**src/rtl/cl_axi_pkg.sv**
```systemverilog
// Shared AXI constants and the read-master state type for the cl_axi_* blocks.
//   AXI_BURST_INCR / AXI_RESP_OKAY / AXI_SIZE_64B : fixed AXI encodings
//   BEAT_BYTES / BEAT_SHIFT : bytes per 512-bit beat and its log2
//   PAGE_BYTES              : AXI bursts must not cross this boundary
//   rd_state_t              : read-master control states
package cl_axi_pkg;

  localparam logic [1:0] AXI_BURST_INCR = 2'b01;
  localparam logic [1:0] AXI_RESP_OKAY  = 2'b00;
  localparam logic [2:0] AXI_SIZE_64B   = 3'd6;

  localparam int unsigned BEAT_BYTES = 64;
  localparam int unsigned BEAT_SHIFT = 6;
  localparam int unsigned PAGE_BYTES = 4096;

  typedef enum logic [1:0] {
    ST_IDLE,
    ST_ISSUE,
    ST_DRAIN,
    ST_DONE
  } rd_state_t;

endpackage

```
**src/rtl/cl_axi_burst_calc.sv**
```systemverilog
// Combinational burst sizing for the read master.
//   rem_beats : beats still to be requested
//   page_off  : low 12 bits of the next burst address (64 B aligned)
//   beats     : min(rem_beats, MAX_BURST, beats left in the 4 KiB page)
//   arlen     : beats - 1 (meaningless when rem_beats is 0)
module cl_axi_burst_calc
  import cl_axi_pkg::*;
#(
  parameter int unsigned CNT_W     = 26,
  parameter int unsigned MAX_BURST = 64
) (
  input  logic [CNT_W-1:0] rem_beats,
  input  logic [11:0]      page_off,
  output logic [8:0]       beats,
  output logic [7:0]       arlen
);

  logic [12:0] page_room;
  logic [6:0]  page_beats;
  logic [8:0]  cap;
  logic        unused_room_low;

  always_comb begin
    // Bytes to the next 4 KiB boundary: 64..4096 for an aligned address.
    page_room  = 13'(PAGE_BYTES) - {1'b0, page_off};
    page_beats = page_room[12:BEAT_SHIFT];

    if (rem_beats < CNT_W'(MAX_BURST)) begin
      cap = rem_beats[8:0];
    end else begin
      cap = 9'(MAX_BURST);
    end

    if (cap > {2'b00, page_beats}) begin
      beats = {2'b00, page_beats};
    end else begin
      beats = cap;
    end

    arlen = 8'(beats - 9'd1);
  end

  assign unused_room_low = ^page_room[BEAT_SHIFT-1:0];

endmodule

```
**src/rtl/cl_axi_read_master.sv**
```systemverilog
// AXI4 read-only master: fetches a contiguous region as INCR bursts that never
// cross a 4 KiB page, with a bounded number of bursts in flight, and streams
// the returned beats out over valid/ready.
//   clk, rst                     : clock, asynchronous active-high reset
//   start_i, base_addr_i,
//   len_bytes_i                  : command (sampled only when idle)
//   busy_o, done_o, err_o        : status (err_o sticky until next start)
//   m_ar*                        : AXI read-address channel
//   m_r*                         : AXI read-data channel
//   out_data_o/valid_o/last_o,
//   out_ready_i                  : beat stream to the downstream stage
module cl_axi_read_master
  import cl_axi_pkg::*;
#(
  parameter int unsigned ADDR_W          = 64,
  parameter int unsigned DATA_W          = 512,
  parameter int unsigned ID_W            = 16,
  parameter int unsigned RD_ID           = 0,
  parameter int unsigned LEN_W           = 32,
  parameter int unsigned MAX_BURST       = 64,
  parameter int unsigned MAX_OUTSTANDING = 4
) (
  input  logic              clk,
  input  logic              rst,

  input  logic              start_i,
  input  logic [ADDR_W-1:0] base_addr_i,
  input  logic [LEN_W-1:0]  len_bytes_i,
  output logic              busy_o,
  output logic              done_o,
  output logic              err_o,

  output logic [ID_W-1:0]   m_arid,
  output logic [ADDR_W-1:0] m_araddr,
  output logic [7:0]        m_arlen,
  output logic [2:0]        m_arsize,
  output logic [1:0]        m_arburst,
  output logic              m_arvalid,
  input  logic              m_arready,

  input  logic [ID_W-1:0]   m_rid,
  input  logic [DATA_W-1:0] m_rdata,
  input  logic [1:0]        m_rresp,
  input  logic              m_rlast,
  input  logic              m_rvalid,
  output logic              m_rready,

  output logic [DATA_W-1:0] out_data_o,
  output logic              out_valid_o,
  output logic              out_last_o,
  input  logic              out_ready_i
);

  localparam int unsigned CNT_W = LEN_W - BEAT_SHIFT;
  localparam int unsigned OUT_W = $clog2(MAX_OUTSTANDING + 1);

  rd_state_t state, state_nxt;

  logic [ADDR_W-1:0] addr_q;
  logic [CNT_W-1:0]  rem_q;
  logic [CNT_W-1:0]  rcv_q;
  logic [OUT_W-1:0]  outst_q;
  logic              arvalid_q;
  logic [ADDR_W-1:0] araddr_q;
  logic [7:0]        arlen_q;
  logic [8:0]        ar_beats_q;
  logic              err_q;

  logic [CNT_W-1:0]  start_beats;
  logic [CNT_W-1:0]  calc_rem;
  logic [11:0]       calc_off;
  logic [8:0]        calc_beats;
  logic [7:0]        calc_arlen;
  logic              idle_start;
  logic              launch;
  logic              ar_hs;
  logic              r_hs;
  logic              r_last_hs;
  logic              unused_inputs;

  assign start_beats = len_bytes_i[LEN_W-1:BEAT_SHIFT];
  assign idle_start  = (state == ST_IDLE) && start_i;

  // One calculator serves both the first burst (straight from the command
  // inputs, so AR goes out the cycle after start) and the following ones.
  assign calc_rem = (state == ST_IDLE) ? start_beats        : rem_q;
  assign calc_off = (state == ST_IDLE) ? base_addr_i[11:0]  : addr_q[11:0];

  cl_axi_burst_calc #(
    .CNT_W     (CNT_W),
    .MAX_BURST (MAX_BURST)
  ) u_burst_calc (
    .rem_beats (calc_rem),
    .page_off  (calc_off),
    .beats     (calc_beats),
    .arlen     (calc_arlen)
  );

  assign launch    = (state == ST_ISSUE) && !arvalid_q && (rem_q != '0) &&
                     (outst_q < OUT_W'(MAX_OUTSTANDING));
  assign ar_hs     = arvalid_q & m_arready;
  assign r_hs      = busy_o & m_rvalid & m_rready;
  assign r_last_hs = r_hs & m_rlast;

  always_comb begin
    state_nxt = state;
    done_o    = 1'b0;
    busy_o    = 1'b1;
    unique case (state)
      ST_IDLE: begin
        busy_o = 1'b0;
        if (start_i) begin
          state_nxt = (start_beats == '0) ? ST_DONE : ST_ISSUE;
        end
      end
      ST_ISSUE: begin
        if (ar_hs && (rem_q == CNT_W'(ar_beats_q))) begin
          state_nxt = ST_DRAIN;
        end
      end
      ST_DRAIN: begin
        if (rcv_q == '0) begin
          state_nxt = ST_DONE;
        end
      end
      ST_DONE: begin
        done_o    = 1'b1;
        state_nxt = ST_IDLE;
      end
      default: state_nxt = ST_IDLE;
    endcase
  end

  always_ff @(posedge clk or posedge rst) begin
    if (rst) begin
      state <= ST_IDLE;
    end else begin
      state <= state_nxt;
    end
  end

  always_ff @(posedge clk or posedge rst) begin
    if (rst) begin
      addr_q     <= '0;
      rem_q      <= '0;
      rcv_q      <= '0;
      outst_q    <= '0;
      arvalid_q  <= 1'b0;
      araddr_q   <= '0;
      arlen_q    <= '0;
      ar_beats_q <= '0;
      err_q      <= 1'b0;
    end else begin
      if (idle_start) begin
        addr_q     <= base_addr_i;
        rem_q      <= start_beats;
        rcv_q      <= start_beats;
        err_q      <= 1'b0;
        arvalid_q  <= (start_beats != '0);
        araddr_q   <= base_addr_i;
        arlen_q    <= calc_arlen;
        ar_beats_q <= calc_beats;
      end else begin
        // The cursor (addr_q/rem_q) advances only on handshake, so the
        // presented AR payload stays frozen while the slave stalls.
        if (launch) begin
          arvalid_q  <= 1'b1;
          araddr_q   <= addr_q;
          arlen_q    <= calc_arlen;
          ar_beats_q <= calc_beats;
        end else if (ar_hs) begin
          arvalid_q <= 1'b0;
          addr_q    <= addr_q + ADDR_W'({ar_beats_q, 6'b0});
          rem_q     <= rem_q - CNT_W'(ar_beats_q);
        end

        if (r_hs) begin
          rcv_q <= rcv_q - CNT_W'(1);
          if (m_rresp != AXI_RESP_OKAY) begin
            err_q <= 1'b1;
          end
        end
      end

      unique case ({ar_hs, r_last_hs})
        2'b10:   outst_q <= outst_q + OUT_W'(1);
        2'b01:   if (outst_q != '0) outst_q <= outst_q - OUT_W'(1);
        default: outst_q <= outst_q;
      endcase
    end
  end

  assign m_arid    = ID_W'(RD_ID);
  assign m_araddr  = araddr_q;
  assign m_arlen   = arlen_q;
  assign m_arsize  = AXI_SIZE_64B;
  assign m_arburst = AXI_BURST_INCR;
  assign m_arvalid = arvalid_q;

  assign m_rready    = busy_o ? out_ready_i : 1'b1;
  assign out_data_o  = m_rdata;
  assign out_valid_o = busy_o & m_rvalid;
  assign out_last_o  = out_valid_o & (rcv_q == CNT_W'(1));
  assign err_o       = err_q;

  assign unused_inputs = ^{m_rid, len_bytes_i[BEAT_SHIFT-1:0]};

endmodule

```
**config.mk**
```make
export PLATFORM = asap7
export DESIGN_NAME = cl_axi_read_master
export DESIGN_NICKNAME = d
export VERILOG_FILES = /design/src/rtl/cl_axi_pkg.sv /design/src/rtl/cl_axi_burst_calc.sv /design/src/rtl/cl_axi_read_master.sv
export SDC_FILE = /design/constraint.sdc
export NUM_CORES = 1
export LEC_CHECK = 0
export BUFFER_PORTS_ARGS = -buffer_cell BUFx3_ASAP7_75t_R
export CORE_AREA = 1 1 41.9 42.1
export CORNER = WC
export DETAILED_ROUTE_END_ITERATION = 10
export DIE_AREA = 0 0 42.9 43.1
export PLACE_DENSITY = 0.35
export SLEW_MARGIN = 10
export SYNTH_ARGS = -nofsm -noshare
export SYNTH_HDL_FRONTEND = slang
export SYNTH_SLANG_ARGS = --single-unit
```
**constraint.sdc**
```tcl
# times in ps, capacitances in fF
create_clock -name clk -period 950 [get_ports clk]
set_input_delay 95 -clock clk [delete_from_list [all_inputs] [get_ports clk]]
set_output_delay 95 -clock clk [all_outputs]
set_load 2 [all_outputs]
```
==> flow_summary.ini, run 1 <==
[die]
rows = 151
fp.dieH_um = 43.10
die-area_sq_um = 1849
start_util_pct = 13.75
chipWidth_um = 42.90
io_pins = 1245
core_sq_um = 1664

[critical_path]
crit_top_cell = OR4x1
path_max_fanout = 4
cpMaxStageDelayCell = DFFASRHQNx1
required_ps = 1038
critical_path.startpoint_type = flip-flop
crit_chain = OR2x2 -> INVx1 -> FAx1 -> MAJx2 -> MAJx2 -> OA21x2 -> OA22x2 -> OR3x1 -> OR5x1 -> OR4x1 -> OR4x1 -> OR4x1 -> XOR2x2 -> AO21x1
worstSetupPathType = flip-flop to flip-flop
reg2regPathDepth = 14
crit_path_max_incr_delay_ps = 103
worst_setup_path_end_kind = flip-flop
critPathArrivalTime_ps = 977

[synth]
synth-compound-area-share_pct = 15.76
synthSimpleGateAreaFrac_pct = 20.49
synth_area_sq_um = 228.8
synth.distinct_cells = 44
synth_comb_area_leader = buffers and inverters
yosys_register_bits = 201
async_reset_ff_share_pct = 100.0
avgSynthCellArea_sq_um = 0.1194
synthCells = 1917
yosys_warnings = 1
synthFlopType = DFFASRHQNx1
synthAdderAreaFrac_pct = 0.8410
yosys.area_share.xor_xnor_pct = 7.575
seq_area_frac_synth_pct = 33.30

[run_status]
outcome = finished clean

[placed_design]
dp.cells = 2114
dp_hpwl_mm = 5.353
gp_congestion = 0.5476
placed_area_sq_um = 223.1
place_ws_ps = 58.04
port_buffers = 177

[route]
wl_m2_mm = 2.883
ant_nets = 0
wl_m3_mm = 2.784
firstDrtPassIters = 4
vias_per_cell = 7.107
drt_iter0_drc = 382
post-route-drc-count = 0
route.m4.wl_um = 611
vias = 15274
wl_per_cell_um = 3.218
wl_mm = 6.916

[grt]
grt_pass1_vias = 13445
track_usage_pct = 4.270
globalRouteOverflowTotal = 0
grt_pass1_wl_mm = 9.448
grt_max_degree = 83

[hold_path]
hold_depth = 2
hp-class = input pin to flip-flop

[finish]
area_delta_synth_final_pct = 0.6943
layout.nets = 2397
diodes = 0
final_layout_size_suffix_gt1_share_pct = 38.45
fillCellCount = 6719
final_area_sq_um = 230.4
fin_cells = 2149

[sta]
worst_slack_ps = 60.84
finalClockSkew_ps = 11.13
hold_violations = 0
fmax_ghz = 1.125
fin_crit_sh_pct = 93.60
tightest_slew_ps = 241.1
period_minus_slack_ps = 889.2
finalSetupTns_ps = 0
rsz0062_at_grt = no
relSlewSlack_pct = 24.65
finalSetupViolCount = 0
maxSlewViolCount = 0

[clock_network]
cts_root_buf = BUFx8
post_cts_resize_count = 0
cts.sinks = 201
cts_made_buffers = 17
clk_pin_slew_ps = 22
cts_buffer_depth = 3
htree_num_levels = 1
cts_tree = done
clk_latency_ps = 126

[job]
cap_violations = 0

[pwr]
leakage_nw = 2213
ir_worst_vdd_mv = 1.255
power_density_nw_per_um2 = 5987
cell type report:
| class | count | area (sq um) | area share (%) |
|---|---|---|---|
| Timing Repair Buffer | 217 | 18.72 | 8.124 |
| Inverter | 129 | 5.730 | 2.487 |
| Sequential cell | 201 | 76.20 | 33.07 |
| Clock buffer | 23 | 6.051 | 2.626 |
| Clock inverter | 6 | 0.8019 | 0.3480 |
| Tap cell | 378 | 11.02 | 4.783 |
| Tie cell | 222 | 9.710 | 4.214 |
| Multi-Input combinational cell | 973 | 102.2 | 44.35 |
synth_stat cells, types with 4 or more instances:
cell	count	share of area [%]
AND4x1	19	0.85
AO21x1	153	5.8
OA211x2	67	3.4
MAJx2	10	0.57
AOI21x1	22	1.1
NOR3x1	4	0.28
AND2x2	122	4.7
AO221x1	14	0.89
XOR2x2	39	2.7
NAND2x1	78	3.0
OA31x2	4	0.38
DFFASRHQNx1	201	33
AND3x1	57	2.2
OR5x1	12	0.61
AO32x1	9	0.46
OR4x1	40	1.8
XNOR2x2	68	4.8
INVx1	128	2.4
OR3x1	46	1.8
AND5x1	8	0.41
BUFx2	610	19
NOR2x1	44	1.7
OR2x2	79	3.0
OAI21x1	20	1.0
OA21x2	37	1.7
through the flow:
stage / utilization (%) / hold slack (ps) / total power [mW]
floorplan: - / 93.10 / 1.085
global placement: 13.41 / 103.6 / 1.207
detailed placement: 13.41 / 102.8 / 1.205
CTS: 13.85 / 3.173 / 1.403
global route: 13.85 / 3.811 / 1.452
finish: 13.85 / 11.88 / 1.380
path summary, 6_finish.rpt:
path                                 from      endpoint  slack, ps
setup / recovery                addr_q[6]    addr_q[62]         61
hold / removal             base_addr_i[7]     addr_q[7]         12
setup reg to reg                addr_q[6]    addr_q[62]         61
hold reg to reg                     err_o         err_o        103
max in group asynchronous             rst      rem_q[1]        718
min in group asynchronous             rst  m_araddr[52]         18
cell families (layout without fill, tap and decap cells):
family | Yosys count | after routing
adders and majority gates | 13 | 13
AOI/OAI and AO/OA | 339 | 339
and+or+nand+nor | 513 | 513
buffers and inverters | 741 | 375
other | 2 | 222
xor gates and xnor gates | 108 | 108
DFF | 201 | 201
per-layer routing:
| metal | vias up | part of all wire (%) | track usage [%] |
|---|---|---|---|
| M1 | 5249 | - | - |
| M2 | 8247 | 42 | 9.986 |
| M3 | 731 | 40 | 7.245 |
| M4 | 691 | 8.8 | 1.764 |
| M5 | 342 | 5.9 | 1.223 |
| M6 | 14 | 3.3 | 1.549 |
| M7 | - | 0.014 | 0 |
repair_timing:
item	4_1_cts	5_1_grt
setup buffers	0	0
hold buffers	6	0
endpoints found under the hold margin	34	0
registers in the layout (all words and copies together), names as in the netlist:
register / count
state: 2
err_o: 1
addr_q: 64
rcv_q: 26
outst_q: 3
m_arlen: 7
ar_beats_q: 7
m_araddr: 64
m_arvalid: 1
rem_q: 26
cell usage in the layout, fill, tap and decap left out, types with 37 or more instances in the layout:
cell type	netlist	layout
AND3x1	57	57
OR2x2	79	79
DFFASRHQNx1	201	201
AND2x2	122	122
TIEHIx1	1	204
BUFx3	1	182
INVx1	128	127
NOR2x1	44	44
AO21x1	153	153
OR3x1	46	46
OA21x2	37	37
XNOR2x2	68	68
NAND2x1	78	78
OA211x2	67	67
OR4x1	40	40
XOR2x2	39	39
report_power, final:
| part | leakage [nW] | switching (mW) | total, mW | internal, mW |
|---|---|---|---|---|
| registers | 475 | 0.0911 | 0.434 | 0.342 |
| clock network | 139 | 0.0844 | 0.191 | 0.107 |
| logic | 1600 | 0.346 | 0.754 | 0.407 |
critical path: cells and delay by family, from the launching register on:
kind                       cells  cell delay (ps)
xor gates and xnor gates       1               52
DFF                            1              103
AOI/OAI and AO/OA              3              122
buffers and inverters          1               21
adders and majority gates      3              139
and+or+nand+nor                6              413
(Power assumes the default switching activity.)
==> run 2, diff against run 1 <==
- REMOVE_ABC_BUFFERS: unset -> 1
==> flow_summary.ini, run 2 (synthesis gave the netlist of run 1 again) <==
[clock_network]
cts_tree = done
post_cts_resize_count = 0
cts_root_buf = BUFx8
cts_buffer_depth = 3
cts-hold-fix-buffers = 7
clk_latency_ps = 141
postCtsSetupRepairBufs = 0
htree_num_levels = 1
cts_made_buffers = 17
clk_pin_slew_ps = 23
cts.sinks = 201

[pwr]
p_sw_share_pct = 39.34
leakage_nw = 2213
intPower_mw = 0.8454
power_density_nw_per_um2 = 6070
total_power_mw = 1.397
seq_power_share_pct = 31.4
combPwrFrac_pct = 55.0
p_switching_mw = 0.5497
ir_worst_vdd_mv = 1.548
p_clk_share_pct = 13.6

[die]
rows = 151
core_sq_um = 1664
io_pins = 1245
chipWidth_um = 42.90
start_util_pct = 13.75
die-area_sq_um = 1849
fp.dieH_um = 43.10

[finish]
fillCellCount = 6613
regArea_sq_um = 76.20
area_delta_synth_final_pct = 0.5925
diodes = 0
final_layout_size_suffix_gt1_share_pct = 38.45
final_area_sq_um = 230.2
final_common_cell = TIEHIx1
multiInputGateArea_sq_um = 102.2
layout.nets = 2398
final_cell_mix = 204 x TIEHIx1, 201 x DFFASRHQNx1, 179 x BUFx3

[route]
vias_per_cell = 7.911
ant_nets = 0
wl_per_cell_um = 16.79
vias = 17000
firstDrtPassIters = 4
wl_mm = 36.09
post-route-drc-count = 0
wl_m2_mm = 2.907
drt_iter0_drc = 459
wl_m3_mm = 2.988
route.m4.wl_mm = 9.537

[critical_path]
r2r-start = ar_beats_q[1]
path_max_fanout = 4
worst_setup_path_end_kind = flip-flop
cp-endpoint = addr_q[62]
worstSetupPathType = flip-flop to flip-flop
required_ps = 1055
critPathArrivalTime_ps = 1010
crit_path_start = ar_beats_q[1]
reg2reg_to = addr_q[62]
critical_path.startpoint_type = flip-flop
reg2regPathDepth = 13
r2r_slack_ps = 45

[sta]
period_minus_slack_ps = 905.2
finalSetupTns_ps = 0
finalClockSkew_ps = 18.89
rsz0062_at_grt = no
relSlewSlack_pct = 31.97
fmax_ghz = 1.105
hold_violations = 0
fin_crit_sh_pct = 95.28
tightest_slew_ps = 217.7
finalSetupViolCount = 0
maxSlewViolCount = 0

[placed_design]
placed_area_sq_um = 223.1
dp_hpwl_mm = 34.44
gp_congestion = 0.8158
port_buffers = 177

[grt]
track_usage_pct = 22.65
grt_max_degree = 74
globalRouteOverflowTotal = 0
m4_usage_pct = 33.51
use_m2_pct = 9.910
grt_pass1_wl_mm = 38.95
grt_pass1_vias = 13826
busiest_layer = M5
grt_use_m3_pct = 7.557

[hold_path]
hp-start = start_i
hp-class = input pin to flip-flop

[job]
cap_violations = 0

[run_status]
outcome = finished clean
run 2: cell types whose count changed in the layout (fill, tap and decap cells not counted):
cell     previous run  this run
INVx3               2         3
BUFx16f            14        15
INVx4               1         3
BUFx10              3         0
BUFx8               5         3
BUFx3             182       179
BUFx5               4         7
BUFx2              31        32
run 2: metrics by stage:
step           util (%)  setup slack (ps)  hold WS [ps]  std cells
2_1_floorplan         -            -572.9         93.10       1525
3_3_place_gp      13.40             54.80         103.5       2112
3_5_place_dp      13.40             47.04         103.6       2112
4_1_cts           13.81             46.81         2.609       2147
5_1_grt           13.83             26.50         3.880       2149
6_report          13.83             44.81         1.723       2149
run 2: how the worst min path moves through the flow:
stage / endpoint / slack, ps / cells past startpoint
finish: state[1] / 2 / 3
global route: state[1] / 4 / 3
CTS: rcv_q[18] / 3 / 2
detailed placement: err_o / 104 / 2
global placement: err_o / 104 / 2
floorplan: ar_beats_q[0] / 93 / 1
run 2: area by class of cell:
cell class	count	share of cell area (%)
clock inverter	9	0.4687
tap	378	4.788
clock buffer	19	2.242
sequential	201	33.10
multi-input combinational	973	44.40
inverter	129	2.476
tie	222	4.218
timing repair buffer	218	8.310
run 2: metal layers:
layer	vias up	part of all wire (%)
M5	524	48
M1	5249	-
M7	-	3.7
M2	8598	8.1
M4	1136	26
M6	124	5.8
M3	1369	8.3
run 2: critical path, stage by stage, from the launching register on:
cell and delay (ps):
DFFASRHQNx1 105, INVx1 56, FAx1 60, MAJx2 56, MAJx2 46, OA21x2 45, OA22x2 50, OR3x1 58
OR5x1 100, OR4x1 80, OR4x1 74, OR4x1 65, XOR2x2 52, AO21x1 27
run 2: power groups by stage:
stage               clock (mW)  sequential (mW)  combinational [mW]
floorplan                    0            0.433               0.620
global placement             0            0.441               0.764
detailed placement           0            0.441               0.763
CTS                      0.190            0.438               0.766
global route             0.196            0.446               0.802
finish                   0.191            0.438               0.768
==> run 3, diff against run 2 <==
- ABC_AREA: unset -> 1
- CORE_AREA: 1 1 41.9 42.1 -> 1 1 42 42.2
- DIE_AREA: 0 0 42.9 43.1 -> 0 0 43 43.2
- PLACE_DENSITY: 0.35 -> 0.37
==> flow_summary.ini, run 3 <==
[route]
post-route-drc-count = 0
vias_per_cell = 7.899
wl_per_cell_um = 14.78
wl_mm = 36.33
vias = 19416
ant_nets = 0
drt_iter0_drc = 744
firstDrtPassIters = 5

[critical_path]
critPathArrivalTime_ps = 989
path_max_fanout = 9
required_ps = 1056
cpMaxStageDelayCell = DFFASRHQNx1
worst_setup_path_end_kind = flip-flop
critical_path.startpoint_type = flip-flop
crit_chain = NAND2x1 -> BUFx2 -> NOR2x1 -> AO21x1 -> OAI21x1 -> INVx2 -> AOI21x1 -> OAI21x1 -> NOR2x1 -> NAND2x1 -> OAI21x1 -> NOR2x2 -> NAND2x1 -> OAI21x1 -> NOR2x1 -> AOI21x1 -> AOI21x1
crit_top_cell = OAI21x1
reg2regPathDepth = 17
worstSetupPathType = flip-flop to flip-flop
crit_path_max_incr_delay_ps = 131

[sta]
relSlewSlack_pct = 13.22
period_minus_slack_ps = 883.3
fin_crit_sh_pct = 92.98
maxSlewViolCount = 0
finalSetupViolCount = 0
worst_slack_ps = 66.68
hold_violations = 3
fin_hold_ws_ps = -0.4865
finalClockSkew_ps = 30.81
tightest_slew_ps = 277.7
rsz0062_at_grt = no
fmax_ghz = 1.132

[synth]
yosys-top-cells-area = DFFASRHQNx1 30%, BUFx2 18%, INVx1 4.8%, AND3x1 4.8%, AO221x1 4.5%
seq_area_frac_synth_pct = 30.42
synthAdderAreaFrac_pct = 0.4017
yosys_warnings = 1
yosys.area.top_type = DFFASRHQNx1
avgSynthCellArea_sq_um = 0.1148
netlist.area_leader.share_pct = 30.42
synth_area_sq_um = 250.5
yosys_register_bits = 201
synth.distinct_cells = 48
async_reset_ff_share_pct = 100.0
synthFlopType = DFFASRHQNx1
yosys.area_share.xor_xnor_pct = 3.207
synthSimpleGateAreaFrac_pct = 22.75
ys_top_cells_by_count = 610 x BUFx2, 277 x INVx1, 201 x DFFASRHQNx1, 138 x AND3x1
yosysMostFrequentCell = BUFx2
synth-compound-area-share_pct = 19.88
synth_comb_area_leader = buffers and inverters
synthCells = 2181

[finish]
diodes = 0
final_area_sq_um = 255.2
layout.nets = 2701
final_layout_size_suffix_gt1_share_pct = 24.70
area_delta_synth_final_pct = 1.898
final_common_cell = INVx1
final_cell_mix = 273 x INVx1, 204 x TIEHIx1, 201 x DFFASRHQNx1

[die]
core_sq_um = 1680
chipWidth_um = 43
start_util_pct = 14.91
rows = 152
io_pins = 1245
fp.dieH_um = 43.20
die-area_sq_um = 1858

[clock_network]
clk_pin_slew_ps = 25
postCtsSetupRepairBufs = 0
cts_made_buffers = 18
cts_root_buf = BUFx8
clk_latency_ps = 157
post_cts_resize_count = 0
cts.sinks = 201
cts_tree = done
htree_num_levels = 1
cts_buffer_depth = 3

[placed_design]
port_buffers = 177
place_ws_ps = 70.30
placed_area_sq_um = 244.1
dp_hpwl_mm = 34.48
gp_congestion = 0.8537

[pwr]
total_power_mw = 1.552
ir_worst_vdd_mv = 1.446
power_density_nw_per_um2 = 6082
leakage_nw = 2356

[run_status]
outcome = complete, but fails checks
failed_checks = negative hold slack

[grt]
grt_max_degree = 73
globalRouteOverflowTotal = 0
track_usage_pct = 22.73
grt_pass1_wl_mm = 39.56
m4_usage_pct = 32.89
grt_pass1_vias = 15697
use_m2_pct = 11.28
busiest_layer = M5
grt_use_m3_pct = 8.697

[hold_path]
hold_depth = 3
hp-class = input pin to flip-flop

[job]
cap_violations = 0
## run 3: final cells by class
type | count | area, sq um
Clock buffer | 24 | 6.138
Clock inverter | 8 | 1.225
Fill cell | 6935 | 1425
Inverter | 285 | 12.79
Multi-Input combinational cell | 1075 | 115.8
Sequential cell | 201 | 76.20
Tap cell | 381 | 11.11
Tie cell | 222 | 9.710
Timing Repair Buffer | 262 | 22.23
## run 3: power breakdown
group / internal (mW) / switching, mW
clock network: 0.110 / 0.0996
logic: 0.408 / 0.512
registers: 0.337 / 0.0821
total: 0.856 / 0.694
## run 3: layer usage
metal / up-vias / routed length, um
M1: 6152 / -
M2: 9809 / 3215
M3: 1480 / 3524
M4: 1289 / 9465
M5: 522 / 16430
M6: 164 / 2066
M7: - / 1634
## run 3: cell families (layout without fill, tap and decap cells)
kind of cell | Yosys count | in the layout
buffers and inverters | 903 | 579
flip-flops | 201 | 201
adder cells (fa/ha/maj) | 6 | 6
other | 2 | 222
AO/OA/AOI/OAI | 421 | 421
XOR/XNOR | 50 | 50
AND/OR/NAND/NOR | 598 | 598
## run 3: final timing paths
check                                     start           end  slack [ps]
worst max-delay path                   state[0]    m_arlen[5]          67
worst min-delay path            base_addr_i[21]  m_araddr[21]        -0.5
worst max register to register         state[0]    m_arlen[5]          67
worst min register to register         rcv_q[5]      rcv_q[5]          84
max in group asynchronous                   rst    addr_q[57]         759
min in group asynchronous                   rst    addr_q[10]           7
## run 3: timing repair
action,4_1_cts,5_1_grt
hold buffers,49,2
endpoints found under the setup margin,0,0
endpoints found under the hold margin,91,2
## run 3: per-stage QoR
stage | setup TNS, ps | hold WS [ps] | util, % | std cells
final | 0 | -0.4865 | 15.19 | 2458
after global routing | 0 | 1.130 | 15.19 | 2458
after CTS | 0 | 0.05861 | 15.18 | 2456
after detailed placement | 0 | 82.42 | 14.53 | 2375
after global placement | 0 | 81.93 | 14.53 | 2375
after floorplan | -255267 | 78.16 | - | 1783
## run 3: worst max-delay path: cells and delay by family, from the launching register on
family | cells | cell delay, ps
compound gates | 8 | 302
simple gates | 7 | 298
flops | 1 | 131
buf+inv | 2 | 115
